### src/rtl/conv_sched_if.sv
// conv_sched_if: handshake and MAC bus between the convolution scheduler and its environment.
// The master modport is the scheduler side; the slave modport is the MAC/consumer side.
interface conv_sched_if;
  logic        start;
  logic        busy;
  logic        done;
  logic [7:0]  index_in;
  logic [7:0]  index_w;
  logic        mac_en;
  logic [15:0] mac_prod;
  logic        out_valid;
  logic        out_ready;
  logic [15:0] out_data;
  logic [7:0]  out_pos;

  modport master (
    input  start, mac_prod, out_ready,
    output busy, done, index_in, index_w, mac_en, out_valid, out_data, out_pos
  );

  modport slave (
    output start, mac_prod, out_ready,
    input  busy, done, index_in, index_w, mac_en, out_valid, out_data, out_pos
  );
endinterface

### src/rtl/conv_sched.sv
// conv_sched: walks a 1-D row convolution, one filter tap per cycle, and hands each
// accumulated result to a ready/valid consumer.
// Optional macro CONV_SCHED_SAT_EN: saturate out_data to 16'hFFFF when the sum overflows
// 16 bits. Without it out_data is the low 16 bits of the sum (wrap-around).
module conv_sched #(
  parameter int unsigned ROW_LENGTH  = 28,
  parameter int unsigned FILTER_SIZE = 5
) (
  input logic        clk,
  input logic        rst_n,
  conv_sched_if.master bus
);

  localparam int unsigned LastPos = ROW_LENGTH - FILTER_SIZE - 1;
  localparam int unsigned LastTap = FILTER_SIZE - 1;

  typedef enum logic [1:0] {StIdle, StRun, StEmit, StDone} state_e;

  state_e      r_state, w_state_next;
  logic [7:0]  r_p, w_p_next;
  logic [7:0]  r_k, w_k_next;
  logic [19:0] r_acc, w_acc_next;
  logic [15:0] r_out_data, w_out_data_next;
  logic [19:0] w_sum;
  logic [15:0] w_result;

  // Running sum including the product for the current tap.
  always_comb begin
    w_sum = r_acc + {4'd0, bus.mac_prod};
`ifdef CONV_SCHED_SAT_EN
    w_result = (w_sum > 20'h0FFFF) ? 16'hFFFF : w_sum[15:0];
`else
    w_result = w_sum[15:0];
`endif
  end

  // State and datapath registers.
  always_ff @(posedge clk or negedge rst_n) begin
    if (!rst_n) begin
      r_state    <= StIdle;
      r_p        <= 8'd0;
      r_k        <= 8'd0;
      r_acc      <= 20'd0;
      r_out_data <= 16'd0;
    end else begin
      r_state    <= w_state_next;
      r_p        <= w_p_next;
      r_k        <= w_k_next;
      r_acc      <= w_acc_next;
      r_out_data <= w_out_data_next;
    end
  end

  // Next-state and datapath update.
  always_comb begin
    w_state_next    = r_state;
    w_p_next        = r_p;
    w_k_next        = r_k;
    w_acc_next      = r_acc;
    w_out_data_next = r_out_data;
    unique case (r_state)
      StIdle: begin
        if (bus.start) begin
          w_p_next     = 8'd0;
          w_k_next     = 8'd0;
          w_acc_next   = 20'd0;
          w_state_next = StRun;
        end
      end
      StRun: begin
        w_acc_next = w_sum;
        w_k_next   = r_k + 8'd1;
        if (r_k == 8'(LastTap)) begin
          w_out_data_next = w_result;
          w_state_next    = StEmit;
        end
      end
      StEmit: begin
        // out_valid is implied by this state, so ready alone completes the handshake.
        if (bus.out_ready) begin
          if (r_p == 8'(LastPos)) begin
            w_state_next = StDone;
          end else begin
            w_p_next     = r_p + 8'd1;
            w_k_next     = 8'd0;
            w_acc_next   = 20'd0;
            w_state_next = StRun;
          end
        end
      end
      StDone: begin
        w_state_next = StIdle;
      end
    endcase
  end

  // Outputs decoded from state; MAC indices are forced to zero outside RUN.
  always_comb begin
    bus.mac_en    = (r_state == StRun);
    bus.index_in  = (r_state == StRun) ? (r_p + r_k) : 8'd0;
    bus.index_w   = (r_state == StRun) ? r_k : 8'd0;
    bus.out_valid = (r_state == StEmit);
    bus.done      = (r_state == StDone);
    bus.busy      = (r_state != StIdle);
    bus.out_data  = r_out_data;
    bus.out_pos   = r_p;
  end

endmodule

### src/flat_wrapper.sv
// flat-port wrapper written by rule: the top's interface ports become plain ports
module conv_sched_flat 
#(
  parameter int unsigned ROW_LENGTH  = 28,
  parameter int unsigned FILTER_SIZE = 5
)
  (clk, rst_n, bus_start, bus_mac_prod, bus_out_ready, bus_busy, bus_done, bus_index_in, bus_index_w, bus_mac_en, bus_out_valid, bus_out_data, bus_out_pos);
  conv_sched_if bus_i ();
  input logic clk;
  input logic rst_n;
  input wire logic [$bits(bus_i.start)-1:0] bus_start;
  input wire logic [$bits(bus_i.mac_prod)-1:0] bus_mac_prod;
  input wire logic [$bits(bus_i.out_ready)-1:0] bus_out_ready;
  output wire logic [$bits(bus_i.busy)-1:0] bus_busy;
  output wire logic [$bits(bus_i.done)-1:0] bus_done;
  output wire logic [$bits(bus_i.index_in)-1:0] bus_index_in;
  output wire logic [$bits(bus_i.index_w)-1:0] bus_index_w;
  output wire logic [$bits(bus_i.mac_en)-1:0] bus_mac_en;
  output wire logic [$bits(bus_i.out_valid)-1:0] bus_out_valid;
  output wire logic [$bits(bus_i.out_data)-1:0] bus_out_data;
  output wire logic [$bits(bus_i.out_pos)-1:0] bus_out_pos;
  assign bus_i.start = bus_start;
  assign bus_i.mac_prod = bus_mac_prod;
  assign bus_i.out_ready = bus_out_ready;
  assign bus_busy = bus_i.busy;
  assign bus_done = bus_i.done;
  assign bus_index_in = bus_i.index_in;
  assign bus_index_w = bus_i.index_w;
  assign bus_mac_en = bus_i.mac_en;
  assign bus_out_valid = bus_i.out_valid;
  assign bus_out_data = bus_i.out_data;
  assign bus_out_pos = bus_i.out_pos;
  conv_sched #(.ROW_LENGTH(ROW_LENGTH), .FILTER_SIZE(FILTER_SIZE)) u_core (.clk(clk), .rst_n(rst_n), .bus(bus_i));
endmodule
### config.mk
export PLATFORM = ihp-sg13g2
export DESIGN_NAME = conv_sched_flat
export DESIGN_NICKNAME = d
export VERILOG_FILES = /design/src/rtl/conv_sched_if.sv /design/src/rtl/conv_sched.sv /design/src/flat_wrapper.sv
export SDC_FILE = /design/constraint.sdc
export NUM_CORES = 1
export LEC_CHECK = 0
export ABC_AREA = 1
export BUFFER_PORTS_ARGS = -buffer_cell sg13g2_buf_2
export CAP_MARGIN = 10
export CELL_PAD_IN_SITES_DETAIL_PLACEMENT = 1
export CELL_PAD_IN_SITES_GLOBAL_PLACEMENT = 1
export CORE_ASPECT_RATIO = 0.8
export CORE_MARGIN = 20
export CORE_UTILIZATION = 25
export DETAILED_ROUTE_END_ITERATION = 10
export MAX_ROUTING_LAYER = Metal4
export PLACE_DENSITY = 0.55
export SETUP_SLACK_MARGIN = 0.2
export SLEW_MARGIN = 20
export SYNTH_ARGS = -nofsm -noshare
export SYNTH_HDL_FRONTEND = slang
export SYNTH_SLANG_ARGS = --single-unit
### constraint.sdc
create_clock -name clk -period 4.7 [get_ports clk]
set_input_delay 1.41 -clock clk [delete_from_list [all_inputs] [get_ports clk]]
set_output_delay 1.41 -clock clk [all_outputs]
set_load 0.01 [all_outputs]
Yosys cells after proc, flatten, opt, wreduce, memory -nomap -nowiden. Index checks and enable logic that the tools add are counted.

Input port bits: 20. Output and inout bits: 44. Register bits: 54. Logic and storage cells: 44.

Equal/unequal tests: 9. Muxes and demuxes: 18. Reduce and logical (&&, ||, !) cells: 8. Add/subtract/negate cells: 4.

Operator list (number): $mux 20 (3); $pmux 20 s3 (1); $mux 8 (7); $pmux 8 s3 (1); $add 20x16->20 (1); $add 8x1->8 const B (2); $pmux 8 s2 (1); $add 8x8->8 (1); $eq 8x3->1 const B (1); $eq 8x5->1 const B (1); $mux 2 (4); $pmux 2 s4 (1); $reduce_and 4->1 (2); $ne 2x2->1 const B (3); $eq 2x2->1 const B (2); $reduce_bool 2->1 (2); $reduce_and 3->1 (1); $reduce_bool 3->1 (1); $eq 2x1->1 const B (1); $logic_not 2->1 (1); $ne 2x1->1 const B (1); $reduce_and 2->1 (1).

Longest topological paths before layout. Gate-level depths: netlist of run 1.

Depth after elaboration: 4. Gate-level depth with buffers: 20. Gate-level depth less buffers: 20.

Worst setup path after synthesis of run 1. OpenSTA, ideal clock, no wires.

Kind: register to output. From: register u_core.r_p[1], in the netlist u_core.bus.out_pos[1]. To: output bus_index_in[7]. Data required time: 3.290 ns. Cell stages (with the launch flop): 16. Path buffers: 0. Path slack: 1.934 ns. Data arrival time: 1.356 ns. Cells stage by stage: dfrbpq_1 xor2_1 nand2_1 inv_1 a21oi_1 a21oi_1 nand2_1 o21ai_1 nand2_1 o21ai_1 nand2_1 o21ai_1 nand2_1 o21ai_1 nor2b_1 nor3_1.

Longest elaborated chain between the ends: 2.

RTL lines: start: declaration (RTL line conv_sched.sv:20) `logic [7:0] r_p, w_p_next;`; start signal: assignment (RTL line conv_sched.sv:47) `r_p <= w_p_next;`; $add 8x8->8 (RTL line conv_sched.sv:100) `bus.index_in = (r_state == StRun) ? (r_p + r_k) : 8'd0;`; $mux 8 (RTL line conv_sched.sv:100); end: declaration (RTL line flat_wrapper.sv:16) `output wire logic [$bits(bus_i.index_in)-1:0] bus_index_in;`.

No other way between the ends.

Worst setup path in the final report of run 1. Ends and elaborated chain as after synthesis.

==> results of run 1 <==
[per-stage QoR]
| stage | hold WS [ns] | util, % | worst slack, ns | cell area, um^2 |
|---|---|---|---|---|
| 2_1_floorplan | 0.2761 | - | 1.934 | 5436 |
| 3_3_place_gp | 0.2812 | 28.75 | 1.744 | 6084 |
| 3_5_place_dp | 0.2874 | 28.75 | 1.704 | 6084 |
| 4_1_cts | 0.2985 | 29.91 | 1.488 | 6329 |
| 5_1_grt | 0.3118 | 29.91 | 1.253 | 6329 |
| 6_report | 0.2917 | 29.91 | 1.498 | 6329 |
[power by group]
part | total (W) | switching (W) | internal, W
clock network | 0.000262 | 0.000116 | 0.000145
logic | 0.000688 | 0.000415 | 0.000273
registers | 0.000887 | 0.0000780 | 0.000809
[cells by family after synthesis]
kind of cell | synth area share (%)
AO/OA/AOI/OAI | 10.51
XOR/XNOR | 5.074
buffers and inverters | 6.242
flip-flops | 45.06
multiplexers | 1.001
AND/OR/NAND/NOR | 32.11
[registers in the layout (all words and copies together) (netlist names)]
register,flops
u_core.bus.out_pos,8
u_core.r_k,8
u_core.bus.out_data,16
u_core.r_state,2
u_core.r_acc,16
[cells in the final DEF (no fill, tap or decap)]
cell,netlist,layout
sg13g2_xor2_1,10,10
sg13g2_mux2_1,3,3
sg13g2_nand3_1,20,20
sg13g2_buf_2,2,63
sg13g2_nor2_1,58,58
sg13g2_and2_1,1,1
sg13g2_inv_1,51,57
sg13g2_nand4_1,3,3
sg13g2_nor2_2,1,1
sg13g2_a22oi_1,3,3
sg13g2_a21oi_1,25,25
sg13g2_o21ai_1,33,33
sg13g2_nand2_2,13,13
sg13g2_a21o_1,1,1
sg13g2_nand2_1,74,74
sg13g2_xnor2_1,9,9
sg13g2_nand2b_2,5,5
sg13g2_nor2b_1,14,14
sg13g2_inv_2,1,1
sg13g2_nand2b_1,7,7
sg13g2_nor4_1,2,2
sg13g2_or2_1,5,5
sg13g2_buf_8,0,9
sg13g2_dfrbpq_1,50,50
sg13g2_buf_1,5,18
sg13g2_nor3_1,9,9
[path summary, 6_finish.rpt]
path / slack (ns) / to / startpoint / depth (start not counted)
max in group asynchronous: 2.21 / u_core.r_acc[6] / rst_n / 5
min reg2reg: 0.29 / u_core.bus.out_data[2] / u_core.bus.out_data[2] / 2
max reg2reg: 2.75 / u_core.bus.out_data[6] / u_core.r_k[3] / 10
min in group asynchronous: 1.39 / u_core.bus.out_pos[7] / rst_n / 1
max: 1.50 / bus_index_in[7] / u_core.bus.out_pos[1] / 16
min: 0.29 / u_core.bus.out_data[2] / u_core.bus.out_data[2] / 2
[routing by layer]
metal / vias up / wire [um] / global-route usage, %
Metal4: 0 / 5 / 0
Metal5: - / 0 / -
Metal3: 4 / 6499 / 9.330
Metal1: 1495 / - / -
Metal2: 1232 / 5938 / 10.70
[critical path, cell delays in order (launching register included)]
cell             delay, ns
sg13g2_dfrbpq_1       0.26
sg13g2_xor2_1         0.16
sg13g2_nand2_1        0.06
sg13g2_inv_1          0.05
sg13g2_a21oi_1        0.05
sg13g2_a21oi_1        0.12
sg13g2_nand2_1        0.08
sg13g2_o21ai_1        0.07
sg13g2_nand2_1        0.09
sg13g2_o21ai_1        0.07
sg13g2_nand2_1        0.09
sg13g2_o21ai_1        0.07
sg13g2_nand2_1        0.09
sg13g2_o21ai_1        0.07
sg13g2_nor2b_1        0.06
sg13g2_nor3_1         0.11
sg13g2_buf_2          0.12
[layout make-up]
type	instances	area (um^2)
sequential	50	2449
timing repair buffer	81	702.2
multi-input combinational	296	2647
fill	1616	14830
clock inverter	6	32.66
clock buffer	9	212.3
inverter	52	284.9
==> results.yml, run 1 <==
status:
  status: "finished, final reports clean"
power:
  p_per_area_mw_per_mm2: 290.3
  irDropWorstVdd_uv: 2340
  leak_pwr_nw: 906.1
  design_power_total_w: 0.001837
job:
  max_capacitance_violation_total: 0
floorplan:
  num_io_pins: 64
  tap_cells: 0
  design.die.area_mm2: 0.03521
  die_x_um: 204.9
  effective_utilization_at_floorplan_pct: 25.69
  design.core.area_mm2: 0.02116
  num_rows: 34
  die_height_um: 171.9
timing:
  setup_total_negative_slack_ns: 0
  maxSlewViolCount: 0
  headroom_to_the_max_slew_limit_pct: 86.27
  rsz_0062_raised_after_global_routing: "false"
  share_of_the_clock_period_used_by_the_worst_path_after_layout_pct: 68.13
  worst_slew_pin_slew_ns: 0.3443
  achievable-frequency_ghz: 0.3123
  hold_viol_final: 0
  layout_min_cycle_time_ns: 3.202
  fanout_violations: 0
  setup-violations-final: 0
  worst_clock_skew_ns: 0.004172
synth:
  commonest_cells_post_synth: "74 x sg13g2_nand2_1, 58 x sg13g2_nor2_1, 51 x sg13g2_inv_1"
  synth_cell_types: 25
  synth.most_common_cell: "sg13g2_nand2_1"
  post_synthesis_average_cell_area_um2: 13.42
  synth_seq_area_share_pct: 45.06
  synthFlopType: "sg13g2_dfrbpq_1"
  synth_top_cells_by_area: "sg13g2_dfrbpq_1 45%, sg13g2_nand2_1 9.9%, sg13g2_nor2_1 7.7%"
  synth_cells: 405
  synthesis.nets: 425
  yosysTopAreaCellShare_pct: 45.06
  syn_area_mm2: 0.005436
  ys_seq_elements: 50
  synth_area_leader_cell: "sg13g2_dfrbpq_1"
  synthesis.yosys.warnings: 1
detailed_routing:
  via_to_cell_ratio: 5.528
  detail_route.wl_per_cell_um: 25.19
  drtIter0Drc: 71
  number_of_iterations_in_the_first_detailed_routing_pass: 4
  routed_wl_mm: 12.44
  route.antenna.remaining_nets: 0
  dr_total_vias: 2731
  drcViolationCount: 0
cts:
  max-clock-path-buffers: 2
  number_of_buffers_inserted_by_post_cts_setup_repair: 0
  cts.clk_slew.worst_paths_ns: 0.03
  clk_latency_ns: 0.18
  cts_made_buffers: 9
  cts_tree: "built"
  clock_sink_count: 50
  cts_root_buf: "sg13g2_buf_8"
  cts-hold-fix-buffers: 0
  cts_resized: 0
  cts_max_level: 3
worst_setup_path:
  critPathKind: "reg2out"
  cp_max_fo: 7
  timing.critical_path.from_type: "flop"
  arrival_ns: 1.79
  critical_path_required_ns: 3.29
  worst_setup_path_end_kind: "output port"
global_route:
  grt_max_degree: 9
  global_route_wire_length_before_repair_mm: 19.81
  global_route_total_usage_across_every_layer_pct: 6.939
  grt.overflow.total: 0
  antenna_found_initial: 0
  number_of_global_route_vias_before_repair: 3100
placed_design:
  post-place-cells: 479
  place_hpwl_mm: 10.20
  gpl.final_weighted_congestion: 0.6474
  io_buffers: 63
layout:
  final_cell_count_no_fill: 494
  antenna_cells_inserted: 0
  nets: 510
  layout-drive-gt1-share_pct: 18.62
  area_delta_synth_final_pct: 16.42
hold_path:
  hold_class: "reg2reg"
Note: power is estimated with default switching activity, not from simulation.
==> inputs of run 2 (changes only) <==
- PLACE_DENSITY: 0.55 -> 0.57
- clock period: 4.7 -> 2.72 ns (I/O delays scaled with it)
==> run 2 against run 1 <==
Effect of this change: non-clock buffer count rose by 10; clock power rose by 72%; worst setup slack got worse by 1.2 ns; final cell count rose by 2.0%; sequential power rose by 72%; global-route usage rose by 0.066 points; sequential cell count did not move; combinational power rose by 82%; total power rose by 76%; utilization rose by 0.53 points; register-to-register slack got worse by 1.9 ns; critical endpoint unchanged.
==> results.yml, run 2 (synthesis results as in run 1) <==
status:
  status: "finished, final reports clean"
layout:
  area_delta_synth_final_pct: 18.49
  nets: 520
  antenna_cells_inserted: 0
  mostFrequentLayoutCells: "73 x sg13g2_nand2_1, 65 x sg13g2_buf_2, 58 x sg13g2_nor2_1"
  final_cell_count_no_fill: 504
  final_common_cell: "sg13g2_nand2_1"
  layout-drive-gt1-share_pct: 20.83
power:
  leak_pwr_nw: 899.9
  p_per_area_mw_per_mm2: 502.1
  irDropWorstVdd_uv: 5049
timing:
  maxSlewViolCount: 0
  setup-violations-final: 0
  hold_viol_final: 0
  share_of_the_clock_period_used_by_the_worst_path_after_layout_pct: 90.88
  worst_clock_skew_ns: 0.004835
  rsz_0062_raised_after_global_routing: "true"
  worst_slew_pin_slew_ns: 0.3360
  setup_total_negative_slack_ns: 0
  fanout_violations: 0
  achievable-frequency_ghz: 0.4046
  layout_min_cycle_time_ns: 2.472
  headroom_to_the_max_slew_limit_pct: 86.60
floorplan:
  num_rows: 34
  die_height_um: 171.9
  design.core.area_mm2: 0.02116
  tap_cells: 0
  design.die.area_mm2: 0.03521
  die_x_um: 204.9
  effective_utilization_at_floorplan_pct: 25.69
  num_io_pins: 64
hold_path:
  hold_class: "reg2reg"
global_route:
  number_of_global_route_vias_before_repair: 3129
  grt_max_degree: 9
  antenna_found_initial: 0
  global_route_total_usage_across_every_layer_pct: 7.005
  grt.overflow.total: 0
  global_route_wire_length_before_repair_mm: 19.90
worst_setup_path:
  critical_path_required_ns: 1.90
  critPathKind: "reg2out"
  arrival_ns: 1.66
  timing.critical_path.from_type: "flop"
  worst_setup_path_end_kind: "output port"
  cp_max_fo: 4
cts:
  cts.clk_slew.worst_paths_ns: 0.03
  cts_made_buffers: 9
  clock_sink_count: 50
  cts_max_level: 3
  clk_latency_ns: 0.18
  cts_tree: "built"
  max-clock-path-buffers: 2
  cts_root_buf: "sg13g2_buf_8"
  cts-hold-fix-buffers: 0
placed_design:
  place_hpwl_mm: 10.20
  gpl.final_weighted_congestion: 0.6432
  io_buffers: 63
  post-place-cells: 479
job:
  max_capacitance_violation_total: 0
detailed_routing:
  routed_wl_mm: 12.79
  route.antenna.remaining_nets: 0
  drtIter0Drc: 93
  via_to_cell_ratio: 5.583
  drcViolationCount: 0
  detail_route.wl_per_cell_um: 25.37
  number_of_iterations_in_the_first_detailed_routing_pass: 4
  dr_total_vias: 2814
-- run 2: power breakdown --
part,internal (W),switching (W)
Combinational,0.000496,0.000756
Clock,0.000250,0.000199
Sequential,0.00140,0.000129
-- run 2: layout make-up --
cell class / instances / area [um^2]
inverters: 52 / 288.5
repair buffers: 91 / 778.4
clock buffers: 9 / 212.3
flip-flops and latches: 50 / 2457
clock inverters: 6 / 32.66
fillers: 1610 / 14720
multi-input cells: 296 / 2673
-- run 2: critical path, cell delays in order (launching register included) --
cell	delay, ns
sg13g2_dfrbpq_2	0.20
sg13g2_xor2_1	0.13
sg13g2_nand2_1	0.08
sg13g2_inv_2	0.04
sg13g2_a21oi_2	0.04
sg13g2_a21oi_2	0.10
sg13g2_nand2_2	0.06
sg13g2_o21ai_1	0.06
sg13g2_nand2_1	0.09
sg13g2_o21ai_1	0.07
sg13g2_nand2_1	0.09
sg13g2_o21ai_1	0.07
sg13g2_nand2_1	0.10
sg13g2_o21ai_1	0.07
sg13g2_nor2b_2	0.14
sg13g2_nor3_2	0.04
sg13g2_buf_2	0.09
-- run 2: through the flow --
| step | power [W] | utilization (%) | worst slack, ns | hold WS, ns | instance area (um^2) |
|---|---|---|---|---|---|
| 3_5_place_dp | 0.002779 | 28.76 | 0.2674 | 0.2929 | 6086 |
| 3_3_place_gp | 0.002753 | 28.76 | 0.3179 | 0.2871 | 6086 |
| 4_1_cts | 0.003269 | 30.09 | 0.2112 | 0.3057 | 6367 |
| 5_1_grt | 0.003497 | 30.44 | 0.05062 | 0.2911 | 6441 |
| 6_report | 0.003234 | 30.44 | 0.2482 | 0.2818 | 6441 |
| 2_1_floorplan | 0.002303 | - | 0.5481 | 0.2761 | 5436 |
-- run 2: repair_timing --
item / CTS / global route
gates cloned: 0 / 0
gates resized for setup: 6 / 5
setup buffers: 2 / 8
pin swaps: 2 / 5
setup endpoints to repair: 1 / 2
-- run 2: routing by layer --
layer | track usage, % | routed length [um] | up-vias
Metal5 | - | 0 | -
Metal4 | 0 | 15 | 0
Metal3 | 9.330 | 6449 | 6
Metal2 | 10.92 | 6320 | 1285
Metal1 | - | - | 1523
-- run 2: path summary, 6_finish.rpt --
kind / slack (ns) / cells after the start / start / endpoint
max: 0.25 / 16 / u_core.r_k[1] / bus_index_in[7]
min: 0.28 / 1 / u_core.r_k[0] / u_core.r_k[0]
max reg2reg: 0.82 / 10 / u_core.r_k[0] / u_core.bus.out_data[10]
min reg2reg: 0.28 / 1 / u_core.r_k[0] / u_core.r_k[0]
max in group asynchronous: 1.30 / 3 / rst_n / u_core.bus.out_data[8]
min in group asynchronous: 0.88 / 1 / rst_n / u_core.bus.out_pos[7]
